`src/rtl/if_id_register_pkg.sv`:
```
// Shared types and constants for the IF/ID pipeline register.
package if_id_register_pkg;

  localparam int unsigned DATA_W = 16;
  localparam int unsigned OPC_W  = 4;

  localparam logic [DATA_W-1:0] NOP_INSTR_DEF = 16'h0000;
  localparam logic [OPC_W-1:0]  HALT_OPCODE   = 4'hF;

  typedef enum logic {
    RUN       = 1'b0,
    HALT_HELD = 1'b1
  } state_e;

  // Contents of the IF/ID latch as seen by decode.
  typedef struct packed {
    logic [DATA_W-1:0] instr;
    logic [DATA_W-1:0] next_pc;
    logic              hlt;
    logic              valid;
  } ifid_payload_t;

  // Non-architectural slot: hlt is forced low so a bubble never signals halt.
  function automatic ifid_payload_t bubble(input logic [DATA_W-1:0] nop);
    ifid_payload_t p;
    p.instr   = nop;
    p.next_pc = '0;
    p.hlt     = 1'b0;
    p.valid   = 1'b0;
    return p;
  endfunction

endpackage

```
`src/rtl/if_id_register_sat_counter.sv`:
```
// Enable-driven up-counter that sticks at all-ones, async active-low clear.
module if_id_register_sat_counter #(
  parameter int unsigned CNT_W = 16
) (
  input  logic             clk,
  input  logic             rst_n,
  input  logic             en,
  output logic [CNT_W-1:0] count
);

  logic [CNT_W-1:0] count_q;
  logic [CNT_W-1:0] count_d;

  // Increment when enabled unless already saturated.
  always_comb begin
    count_d = count_q;
    if (en && (count_q != {CNT_W{1'b1}})) begin
      count_d = count_q + CNT_W'(1);
    end
  end

  // Count register.
  always_ff @(posedge clk or negedge rst_n) begin
    if (!rst_n) begin
      count_q <= '0;
    end else begin
      count_q <= count_d;
    end
  end

  assign count = count_q;

endmodule

```
`src/rtl/if_id_register.sv`:
```
// IF/ID pipeline register with stall hold, flush bubble and halt tracking.
module if_id_register
  import if_id_register_pkg::*;
#(
  parameter logic [DATA_W-1:0] NOP_INSTR = NOP_INSTR_DEF,
  parameter int unsigned       CNT_W     = 16
) (
  input  logic              clk,
  input  logic              rst,
  input  logic              Stall,
  input  logic              Flush,
  input  logic [DATA_W-1:0] Instruction_in,
  input  logic [DATA_W-1:0] NextPC_in,
  input  logic              hlt_in,
  output logic [DATA_W-1:0] Instruction_out,
  output logic [DATA_W-1:0] NextPC_out,
  output logic              hlt_out,
  output logic              Valid_out,
  output logic              Halted,
  output logic [CNT_W-1:0]  StallCount
);

  state_e        state_q;
  state_e        state_d;
  ifid_payload_t payload_q;
  ifid_payload_t payload_d;
  logic          stall_cnt_en_c;

  // Next payload and state; priority is flush, stall, halt hold, load.
  always_comb begin
    state_d        = state_q;
    payload_d      = payload_q;
    stall_cnt_en_c = 1'b0;
    if (Flush) begin
      payload_d = bubble(NOP_INSTR);
      state_d   = RUN;
    end else if (Stall) begin
      stall_cnt_en_c = 1'b1;
    end else if (state_q == RUN) begin
      payload_d.instr   = Instruction_in;
      payload_d.next_pc = NextPC_in;
      payload_d.hlt     = hlt_in;
      payload_d.valid   = 1'b1;
      if (hlt_in) begin
        state_d = HALT_HELD;
      end
    end
  end

  // Payload and FSM state registers.
  always_ff @(posedge clk or negedge rst) begin
    if (!rst) begin
      payload_q <= bubble(NOP_INSTR);
      state_q   <= RUN;
    end else begin
      payload_q <= payload_d;
      state_q   <= state_d;
    end
  end

  // Cycles in which a stall (not overridden by flush) held the register.
  if_id_register_sat_counter #(
    .CNT_W (CNT_W)
  ) u_stall_cnt (
    .clk   (clk),
    .rst_n (rst),
    .en    (stall_cnt_en_c),
    .count (StallCount)
  );

  // hlt is only ever stored alongside valid=1, so it is already qualified.
  assign Instruction_out = payload_q.instr;
  assign NextPC_out      = payload_q.next_pc;
  assign hlt_out         = payload_q.hlt;
  assign Valid_out       = payload_q.valid;
  assign Halted          = (state_q == HALT_HELD);

endmodule

```
`config.mk`:
```
export PLATFORM = asap7
export DESIGN_NAME = if_id_register
export DESIGN_NICKNAME = d
export VERILOG_FILES = /design/src/rtl/if_id_register_pkg.sv /design/src/rtl/if_id_register_sat_counter.sv /design/src/rtl/if_id_register.sv
export SDC_FILE = /design/constraint.sdc
export NUM_CORES = 1
export LEC_CHECK = 0
export ABC_CLOCK_PERIOD_IN_PS = 520
export BUFFER_PORTS_ARGS = -buffer_cell BUFx2_ASAP7_75t_R
export CORE_MARGIN = 2
export CORE_UTILIZATION = 29
export CORNER = TC
export DETAILED_ROUTE_END_ITERATION = 12
export GPL_TIMING_DRIVEN = 0
export PLACE_DENSITY_LB_ADDON = 0.05
export SYNTH_ARGS = -nofsm -noshare
export SYNTH_HDL_FRONTEND = slang
export SYNTH_SLANG_ARGS = --single-unit
```
`constraint.sdc`:
```
# times in ps, capacitances in fF
create_clock -name clk -period 520 [get_ports clk]
set_input_delay 26 -clock clk [delete_from_list [all_inputs] [get_ports clk]]
set_output_delay 26 -clock clk [all_outputs]
set_load 0.5 [all_outputs]
```
* After elaboration in Yosys (flattened, before gate mapping) *
Cells that the tools add are included.

storage, ports and cells
  bits in registers = 51
  bits in latches = 0
  memory bits (writable) = 0
  ROM bits = 0
  input port bits = 37
  output and inout port bits = 51
  word-level logic and storage cells = 21
  memories = 0

operators by class
  add/subtract/negate cells = 1
  multipliers = 0
  div/mod/pow operators = 0
  $lt $le $gt $ge = 0
  equal/unequal tests = 3
  shifts and indexed selects = 0
  mux-type cells = 9
  bitwise logic cells = 0
  reductions and logical operators = 2

operators with widths
  cell                                                             number
  34-bit 2-to-1 mux                                                3
  16-bit by 1-bit adder with 16-bit output, second input constant  1
  16-bit != test, second input constant                            1
  1-bit 2-to-1 mux                                                 6
  2-bit by 1-bit != test with 1-bit output, second input constant  1
  2-bit != test, second input constant                             1
  2-bit AND reduction                                              1
  1-bit logical AND                                                1

* Longest topological paths before layout *
Gate-level depths: netlist (run 1).

  word-level depth = 4
  mapped depth = 5
  mapped depth without buffers = 5

* Modules after synthesis *
Synthesis (run 1) repeated with hierarchy kept, for this count alone.

unflattened totals
  cell total of the unflattened synthesis = 273
  area, all modules = 39.512 µm²

modules (own cells, without submodules)
  module                      instances  cells an instance  area each (µm²)  seq. area each (µm²)
  if_id_register              1          194                27.410           13.268
  if_id_register_sat_counter  1          79                 12.101           6.065

* Worst setup path after synthesis (run 1) *
OpenSTA, ideal clock, no wires.

  kind = register to register
  start point = reg u_stall_cnt.count_q[1], in the netlist u_stall_cnt.count[1]
  end point = reg u_stall_cnt.count_q[13], in the netlist u_stall_cnt.count[13]
  setup time = 25.8 ps
  arrival = 290.6 ps
  required time = 494.2 ps
  path slack = 203.7 ps
  cell stages (with the launch flop) = 6
  period minus slack after synthesis = 316.3 ps
  cells stage by stage = DFFASRHQNx1 > OR4x2 > OR4x1 > OR4x1 > OR4x1 > AOI21x1

on the way
  cells in the longest elaborated chain, start to end = 2
  elaborated cells between the ends (all ways) = 3
  classes of those cells = add/sub (1); eq/ne (1); reduce/logical (1)

ends and longest elaborated chain
  what                                                                                              RTL line                          text
  start, declared                                                                                   if_id_register_sat_counter.sv:11  logic [CNT_W-1:0] count_q;
  start signal, assigned                                                                            if_id_register_sat_counter.sv:27  count_q <= count_d;
  parallel branches: the longest is 2 deep, another holds 16-bit by 1-bit adder with 16-bit output  n/a

Parallel ways; which one is timed is not known.
A chain may end at the register's enable or synchronous reset.

* Final worst setup path (run 1) *
Same ends and word-level chain as after synthesis.

==> results of run 1 <==
[critical path, delay by kind of cell, from the launching register on]
kind | cells | cell delay (ps)
AND/OR/NAND/NOR | 4 | 221
flip-flops | 1 | 85
AO/OA/AOI/OAI | 1 | 14
[power breakdown]
group | switching (uW) | total, uW | internal [uW]
clock | 35.1 | 59.6 | 24.6
combinational | 30.1 | 71.2 | 41.1
sequential | 12.4 | 114 | 101
[path summary, 6_finish.rpt]
path / start / end / cells after the start
max in group asynchronous: rst / Instruction_out[4] / 1
hold reg to reg: u_stall_cnt.count[13] / u_stall_cnt.count[13] / 1
min in group clk: hlt_in / hlt_out / 3
setup / recovery: u_stall_cnt.count[1] / u_stall_cnt.count[13] / 5
hold / removal: rst / NextPC_out[5] / 1
setup reg to reg: u_stall_cnt.count[1] / u_stall_cnt.count[13] / 5
[placed cells by master (no fill, tap or decap)]
master       synthesis  layout
BUFx2                6     166
INVx1               53      53
DFFASRHQNx1         51      51
TIEHIx1              1      51
AO22x1              32      32
OR4x1                9       9
XNOR2x2              8       8
NOR2x1               7       7
AO21x1               6       6
AND2x2               5       5
NAND2x1              2       2
OR4x2                2       2
OA21x2               2       2
OR3x1                2       2
OAI21x1              2       2
BUFx8                0       2
AND3x1               1       1
AOI21x1              1       1
OR2x2                1       1
XNOR2x1              1       1
OA211x2              1       1
[metal layers]
| metal | wire, um | global-route usage (%) | up-vias |
|---|---|---|---|
| M1 | - | - | 989 |
| M2 | 327 | 10.1 | 1393 |
| M3 | 357 | 8.49 | 128 |
| M4 | 63 | 2.28 | 56 |
| M5 | 55 | 2.25 | 0 |
| M6 | 0 | 0 | 0 |
| M7 | 0 | 0 | - |
[flip-flops by register name, summed over array words and instances (netlist names)]
signal	flops
u_stall_cnt.count	16
NextPC_out	16
Instruction_out	16
Valid_out	1
Halted	1
hlt_out	1
[per-stage QoR]
stage               hold slack, ps  power [uW]  instance area, sq um  cells  util [%]
finish                        9.05         245                  48.1    481      45.2
global route                  4.35         257                  48.1    481      45.2
CTS                           7.59         249                  48.1    481      45.2
detailed placement            49.5         181                  42.5    406      39.9
global placement              49.2         181                  42.5    406      39.9
floorplan                     4.84         152                  33.9    243         -
[final cells by class]
class	instances	area [sq um]	area share, %
Sequential cell	51	19.3	40.2
Timing Repair Buffer	154	11.2	23.3
Multi-Input combinational cell	82	9.58	19.9
Inverter	53	2.32	4.82
Tie cell	51	2.23	4.63
Tap cell	76	2.22	4.60
Clock buffer	8	0.787	1.64
Buffer	6	0.437	0.909
[cells by family (layout without fill, tap and decap cells)]
| family | Yosys count | count (layout) |
|---|---|---|
| XOR/XNOR | 9 | 9 |
| AND/OR/NAND/NOR | 29 | 29 |
| AO/OA/AOI/OAI | 44 | 44 |
| flip-flops | 51 | 51 |
| buffers and inverters | 59 | 221 |
| other | 1 | 51 |
[what timing repair did]
action,in CTS,in global routing
hold buffers,67,0
endpoints found under the hold margin,35,0
setup endpoints to repair,0,0
==> impl_metrics.tcl, run 1 <==
set metrics [dict create \
    status "completed" \
    setup_viol 0 \
    antenna_left 0 \
    synth_xor_area_share_pct 4.60 \
    num-fill-cells 583 \
    synth-adder-area-share_pct 0 \
    slew_headroom_pct 29.8 \
    synth.distinct_cells 20 \
    grt_max_degree 52 \
    timing.final.ws_setup_ps 179 \
    seq_area_frac_synth_pct 61.0 \
    critical-path-slowest-cell "DFFASRHQNx1" \
    avgSynthCellArea_sq_um 0.164 \
    preCtsSetupSlack_ps 184 \
    vias_per_cell 5.33 \
    synth.most_common_cell "INVx1" \
    die_x_um 14.5 \
    synth_comb_area_leader "compound AO/OA/AOI/OAI gates" \
    drv_cap 0 \
    start_util_pct 29.8 \
    crit_required_ps 559 \
    core_region_area_sq_um 106 \
    tightest_slew_ps 225 \
    cts_buffers 5 \
    grt_pass1_vias 2464 \
    final_hold_viol_count 0 \
    avgRoutedWirePerCell_um 1.67 \
    postCtsSetupBuffers 0 \
    synthFlopType "DFFASRHQNx1" \
    path_max_fanout 6 \
    portBuffers 87 \
    synthArstFlopShare_pct 100 \
    r2r_setup_slack_ps 179 \
    drc 0 \
    path_cells "OR4x2, OR4x1, OR4x1, OR4x1, AOI21x1" \
    ys_warn_count 1 \
    gp_congestion 0.516 \
    clockBufferDepth 2 \
    maxSlewViolCount 0 \
    ir_worst_vdd_uv 1700 \
    syn_to_final_growth_pct 51.8 \
    p_leak_uw 0.0304 \
    worst-setup-path-type "flip-flop to flip-flop" \
    cts_tree "built" \
    vias 2566 \
    gr-total-overflow 0 \
    fin_crit_sh_pct 65.5 \
    critPathCaptureType "flip-flop" \
    clkLatencyLatePin_ps 58 \
    drive_gt1_share_pct 46.2 \
    max_clock_freq_ghz 2.93 \
    antennaDiodeCount 0 \
    setup_tns_ps 0 \
    synth_common_cells "INVx1 (53), DFFASRHQNx1 (51), AO22x1 (32), OR4x1 (9), XNOR2x2 (8)" \
    min_path_type "input port to asynchronous set/reset pin" \
    wirelength_um 804 \
    yosys.area.top_type_share_pct 61.0 \
    critical_path.max_stage_delay_ps 85 \
    nNetsFinal 441 \
    dr.pass1.iters 3 \
    dieArea_sq_um 209 \
    clock_skew_ps 6.06 \
    yosysTopAreaCell "DFFASRHQNx1" \
    synth_area_leaders "DFFASRHQNx1 (61%), AO22x1 (13%), INVx1 (7.3%)" \
    crit_top_cell "OR4x1" \
    htreeDepth 2 \
    arrival_ps 379 \
    ios 88 \
    rsz0062_at_grt "false" \
    synthesis.area_sq_um 31.7 \
    dp.final_hpwl_um 588 \
    power_density_nw_per_um2 5090 \
    worst_setup_path_start_kind "flip-flop" \
    grt_util_all_layers_pct 4.69 \
    die_height_um 14.5 \
    row_count 38 \
    drtIter0Drc 26 \
    clkTransAtPathRegs_ps 45 \
    ys_ff_latch 51 \
    synth_compound_area_share_pct 17.0 \
    syn_inst 193 \
    fin_crit_ps 341 \
    yosys.area_share.simple_pct 8.60 \
    cts.sinks 51 \
    cts-root-buf "BUFx2" \
    grt_first_pass_wirelength_mm 1.27 \
    ctsResizeCount 0 \
]
(Power assumes the default switching activity.)
==> run 2, diff against run 1 <==
--- a/config.mk
+++ b/config.mk
@@ -5,7 +5,7 @@
 export SDC_FILE = /design/constraint.sdc
 export NUM_CORES = 1
 export LEC_CHECK = 0
-export ABC_CLOCK_PERIOD_IN_PS = 520
+export ABC_CLOCK_PERIOD_IN_PS = 310
 export BUFFER_PORTS_ARGS = -buffer_cell BUFx2_ASAP7_75t_R
 export CORE_MARGIN = 2
 export CORE_UTILIZATION = 29
==> constraint.sdc (replaced) <==
# times in ps, capacitances in fF
create_clock -name clk -period 310 [get_ports clk]
set_input_delay 15.5 -clock clk [delete_from_list [all_inputs] [get_ports clk]]
set_output_delay 15.5 -clock clk [all_outputs]
set_load 0.5 [all_outputs]
==> run 2 against run 1 <==
Against the previous run: sequential share of layout area fell by 2.2 points; count of clock-buffer cells in the layout did not move; largest cell class unchanged; worst setup slack got worse by 170 ps; die area did not move; highest routed layer unchanged; utilization rose by 2.6 points; sequential power rose by 62%; cell count rose by 7.7%; critical path type unchanged; total power rose by 75%.
==> impl_metrics.tcl, run 2 (synthesis gave the netlist of run 1 again) <==
set metrics [dict create \
    status "completed" \
    avgRoutedWirePerCell_um 1.60 \
    drtIter0Drc 83 \
    gr-total-overflow 0 \
    num-fill-cells 597 \
    clkTransAtPathRegs_ps 45 \
    dp.final_hpwl_um 586 \
    path_max_fanout 5 \
    setup_viol 0 \
    slew_headroom_pct 27.7 \
    nNetsFinal 478 \
    placed_cell_area_sq_um 42.5 \
    clock_skew_ps 7.30 \
    row_count 38 \
    dieArea_sq_um 209 \
    ios 88 \
    antenna_left 0 \
    vias_per_cell 5.18 \
    max_clock_freq_ghz 3.31 \
    syn_to_final_growth_pct 60.6 \
    drive_gt1_share_pct 50.7 \
    min_path_type "input port to flip-flop" \
    hold_path_depth 4 \
    total_power_uw 428 \
    r2r_cells 5 \
    die_height_um 14.5 \
    portBuffers 87 \
    cts_buffers 5 \
    start_util_pct 29.8 \
    core_region_area_sq_um 106 \
    die_x_um 14.5 \
    drc 0 \
    holdPathEnd "Instruction_out[2]" \
    fin_area_sq_um 50.9 \
    vias 2684 \
    p_leak_uw 0.0337 \
    fin_crit_ps 302 \
    worst-setup-path-type "flip-flop to flip-flop" \
    tightest_slew_ps 231 \
    maxSlewViolCount 0 \
    worst_setup_path_start_kind "flip-flop" \
    dr.pass1.iters 4 \
    cts_tree "built" \
    grt_max_degree 52 \
    multiInputGateArea_sq_um 9.58 \
    timing.final.ws_setup_ps 7.58 \
    critPathCaptureType "flip-flop" \
    rr_endpoint "u_stall_cnt.count[13]" \
    clockBufferDepth 2 \
    ir_worst_vdd_uv 3220 \
    r2r_start "u_stall_cnt.count[2]" \
    grt_first_pass_wirelength_mm 1.30 \
    r2r_setup_slack_ps 8 \
    cts-root-buf "BUFx2" \
    grt_pass1_vias 2578 \
    min-delay-start "Instruction_in[2]" \
    wirelength_um 829 \
    clkLatencyLatePin_ps 58 \
    htreeDepth 2 \
    preCtsSetupSlack_ps -22.7 \
    power_density_nw_per_um2 8400 \
    grt_util_all_layers_pct 4.78 \
    arrival_ps 342 \
    crit_required_ps 350 \
    cts.sinks 51 \
    seq_area_sq_um 19.3 \
    final_hold_viol_count 0 \
    gp_congestion 0.535 \
    antennaDiodeCount 0 \
    layout_commonest_cell "BUFx2" \
    fin_crit_sh_pct 97.6 \
    final_cell_mix "BUFx2 (196), INVx1 (53), DFFASRHQNx1 (51), TIEHIx1 (51), AO22x1 (32)" \
    drv_cap 0 \
]
## run 2: cell types whose count changed in the layout (fill, tap and decap cells not counted)
cell,change
BUFx3,+7
BUFx2,+30
## run 2: critical path: stages (launching register included)
cell and delay [ps]:
DFFASRHQNx1 75, OR4x2 57, OR4x1 45, OR4x1 50, OR4x1 43, AOI21x1 14
## run 2: worst max-delay path by stage
stage                                  endpoint  cells past startpoint  slack [ps]            startpoint
after floorplan           u_stall_cnt.count[13]                      5        -0.9  u_stall_cnt.count[1]
after global placement    u_stall_cnt.count[13]                      5         -23  u_stall_cnt.count[1]
after detailed placement  u_stall_cnt.count[13]                      5         -23  u_stall_cnt.count[1]
after CTS                 u_stall_cnt.count[13]                      5           3  u_stall_cnt.count[2]
after global routing      u_stall_cnt.count[13]                      5        -0.3  u_stall_cnt.count[2]
final                     u_stall_cnt.count[13]                      5           8  u_stall_cnt.count[2]
## run 2: through the flow
| step | std cells | hold slack [ps] | TNS [ps] | utilization [%] |
|---|---|---|---|---|
| floorplan | 243 | -5.66 | -0.857 | - |
| global placement | 406 | 38.8 | -36.3 | 39.9 |
| detailed placement | 406 | 39.2 | -34.7 | 39.9 |
| CTS | 493 | 0.190 | 0 | 46.1 |
| global route | 518 | -0.875 | -0.347 | 47.9 |
| finish | 518 | 4.37 | 0 | 47.9 |
## run 2: routing by layer
metal,vias up,GRT usage [%],wire [um]
M7,-,0,0
M6,0,0,0
M5,0,2.47,58
M4,59,2.05,58
M3,124,9.38,394
M2,1438,9.58,318
M1,1063,-,-
## run 2: area by class of cell
type                            instances  area share (%)
Inverter                               53            4.55
Buffer                                  6           0.859
Multi-Input combinational cell         82            18.8
Tap cell                               76            4.35
Clock buffer                            8            1.55
Timing Repair Buffer                  191            27.5
Tie cell                               51            4.38
Sequential cell                        51            38.0
## run 2: where the power goes
| part | internal [uW] | leakage (uW) | switching [uW] | total, uW |
|---|---|---|---|---|
| logic | 82.9 | 0.0247 | 60.3 | 143 |
| registers | 170 | 0.00814 | 14.5 | 185 |
| clock network | 41.2 | 0.000887 | 58.5 | 99.6 |
| total | 294 | 0.0337 | 133 | 428 |
## run 2: what timing repair did
item,CTS,global route
hold endpoints to repair,36,22
gates cloned,0,0
setup buffers,4,3
hold buffers,75,22
gates resized for setup,0,0
endpoints found under the setup margin,3,1
pin swaps,2,3
==> run 3, diff against run 2 <==
--- a/config.mk
+++ b/config.mk
@@ -12,7 +12,7 @@
 export CORNER = TC
 export DETAILED_ROUTE_END_ITERATION = 12
 export GPL_TIMING_DRIVEN = 0
-export PLACE_DENSITY_LB_ADDON = 0.05
+export PLACE_DENSITY_LB_ADDON = 0.25
 export SYNTH_ARGS = -nofsm -noshare
 export SYNTH_HDL_FRONTEND = slang
 export SYNTH_SLANG_ARGS = --single-unit
==> run 3 against run 2 <==
Against the previous run: the run now ends with negative hold slack unresolved; wire length grew 2.9%; clock power decreased by 19%; combinational power is essentially flat; register-to-register slack improved by 4 ps; worst hold slack lost 7.5 ps; die area unchanged; sequential share of layout area is 0.63 points higher; flip-flop and latch count stayed put; critical path type unchanged.
==> impl_metrics.tcl, run 3 (synthesis gave the netlist of run 1 again) <==
set metrics [dict create \
    clkTransAtPathRegs_ps 45 \
    rr_endpoint "u_stall_cnt.count[11]" \
    cts-root-buf "BUFx2" \
    nNetsFinal 470 \
    cts.sinks 51 \
    status "finished, violations left" \
    die_height_um 14.5 \
    final_cell_mix "BUFx2 (186), INVx1 (53), DFFASRHQNx1 (51), TIEHIx1 (51), AO22x1 (32)" \
    grt_max_degree 52 \
    rsz0062_at_grt "false" \
    grt_first_pass_wirelength_mm 1.31 \
    htreeDepth 2 \
    p_leak_uw 0.0328 \
    ctsResizeCount 0 \
    drive_gt1_share_pct 49.7 \
    violations "negative hold slack" \
    fin_crit_sh_pct 96.3 \
    drv_cap 0 \
    path_cells "OR4x2, OR4x1, OR4x1, BUFx3, OR2x2, XNOR2x1" \
    cts_buffers 5 \
    grt_util_all_layers_pct 4.74 \
    crit_buf_inv 1 \
    maxSlewViolCount 0 \
    utilization_pct 47.1 \
    antennaDiodeCount 0 \
    grt_pass1_vias 2565 \
    worst_setup_path_start_kind "flip-flop" \
    gr-total-overflow 0 \
    clock_skew_ps 6.11 \
    cts_tree "built" \
    syn_to_final_growth_pct 58.0 \
    crit_required_ps 350 \
    fin_crit_ps 298 \
    power_density_nw_per_um2 8190 \
    start_util_pct 29.8 \
    setup_tns_ps 0 \
    setup_viol 0 \
    wirelength_um 853 \
    critical-path-slowest-cell "DFFASRHQNx1" \
    max_clock_freq_ghz 3.35 \
    drc 0 \
    gp_congestion 0.532 \
    final_hold_viol_count 7 \
    worst-setup-path-type "flip-flop to flip-flop" \
    path_max_fanout 6 \
    dp.final_hpwl_um 595 \
    dr.pass1.iters 4 \
    num-fill-cells 540 \
    clkLatencyLatePin_ps 59 \
    r2r_setup_slack_ps 12 \
    critPathCaptureType "flip-flop" \
    critical_path.max_stage_delay_ps 72 \
    vias_per_cell 5.33 \
    crit_top_cell "OR4x1" \
    whs_ps -3.10 \
    row_count 38 \
    drtIter0Drc 34 \
    portBuffers 87 \
    ios 88 \
    avgRoutedWirePerCell_um 1.68 \
    min_path_type "input port to asynchronous set/reset pin" \
    dieArea_sq_um 209 \
    layout_commonest_cell "BUFx2" \
    arrival_ps 339 \
    slew_headroom_pct 28.4 \
    r2r_start "u_stall_cnt.count[2]" \
    cpLargestDelayFamily "simple AND/OR/NAND/NOR gates" \
    r2r_cells 6 \
    tightest_slew_ps 229 \
    vias 2714 \
    clockBufferDepth 2 \
    antenna_left 0 \
    die_x_um 14.5 \
    ir_worst_vdd_uv 2920 \
    core_region_area_sq_um 106 \
]
## run 3: cell types whose count changed in the layout (fill, tap and decap cells not counted)
cell and change:
INVx3 +1, BUFx2 -10, BUFx3 +2, BUFx8 -2
## run 3: worst max-delay path by stage
| stage | cells after the start | slack, ps | start | to |
|---|---|---|---|---|
| after global placement | 5 | -18 | u_stall_cnt.count[1] | u_stall_cnt.count[13] |
| after floorplan | 5 | -0.9 | u_stall_cnt.count[1] | u_stall_cnt.count[13] |
| after global routing | 5 | 4 | u_stall_cnt.count[1] | u_stall_cnt.count[13] |
| final | 6 | 12 | u_stall_cnt.count[2] | u_stall_cnt.count[11] |
| after CTS | 5 | 6 | u_stall_cnt.count[1] | u_stall_cnt.count[13] |
| after detailed placement | 5 | -22 | u_stall_cnt.count[1] | u_stall_cnt.count[13] |
## run 3: per-stage QoR
stage | power (uW) | cell area (sq um) | instances | hold WS, ps | setup WS [ps]
3_3_place_gp | 302 | 42.5 | 406 | 38.9 | -18.2
2_1_floorplan | 255 | 33.9 | 243 | -5.66 | -0.857
6_report | 410 | 50.1 | 509 | -3.10 | 11.6
5_1_grt | 430 | 50.1 | 509 | 0.223 | 4.05
3_5_place_dp | 304 | 42.5 | 406 | 39.0 | -21.7
4_1_cts | 409 | 48.4 | 487 | 0.0845 | 5.62
## run 3: layout make-up
class,instances,area [sq um],share of cell area [%]
Sequential cell,51,19.3,38.6
Inverter,53,2.32,4.63
Multi-Input combinational cell,82,9.58,19.1
Timing Repair Buffer,183,13.5,26.9
Tie cell,51,2.23,4.45
Clock inverter,1,0.0729,0.146
Tap cell,76,2.22,4.42
Clock buffer,6,0.437,0.873
Buffer,6,0.437,0.873
## run 3: where the power goes
| group | total, uW | internal [uW] | switching (uW) |
|---|---|---|---|
| combinational | 145 | 83.5 | 62.0 |
| sequential | 184 | 170 | 14.3 |
| clock | 80.4 | 21.1 | 59.3 |
| total | 410 | 275 | 136 |
## run 3: what timing repair did
action / in CTS / in global routing
hold buffers: 69 / 18
pin swaps: 1 / 2
setup endpoints to repair: 3 / 1
endpoints found under the hold margin: 35 / 18
setup buffers: 5 / 4
## run 3: routing by layer
layer	track usage (%)	vias up	routed length [um]
M1	-	1047	-
M2	10.6	1482	350
M3	8.69	144	367
M4	2.65	41	93
M5	1.45	0	41
M6	0	0	0
M7	0	-	0
## run 3: worst reg2reg max path, delay by kind of cell, from the launching register on
kind / cells / stage delay [ps]
xor gates and xnor gates: 1 / 12
and+or+nand+nor: 4 / 174
buffers and inverters: 1 / 24
DFF: 1 / 71
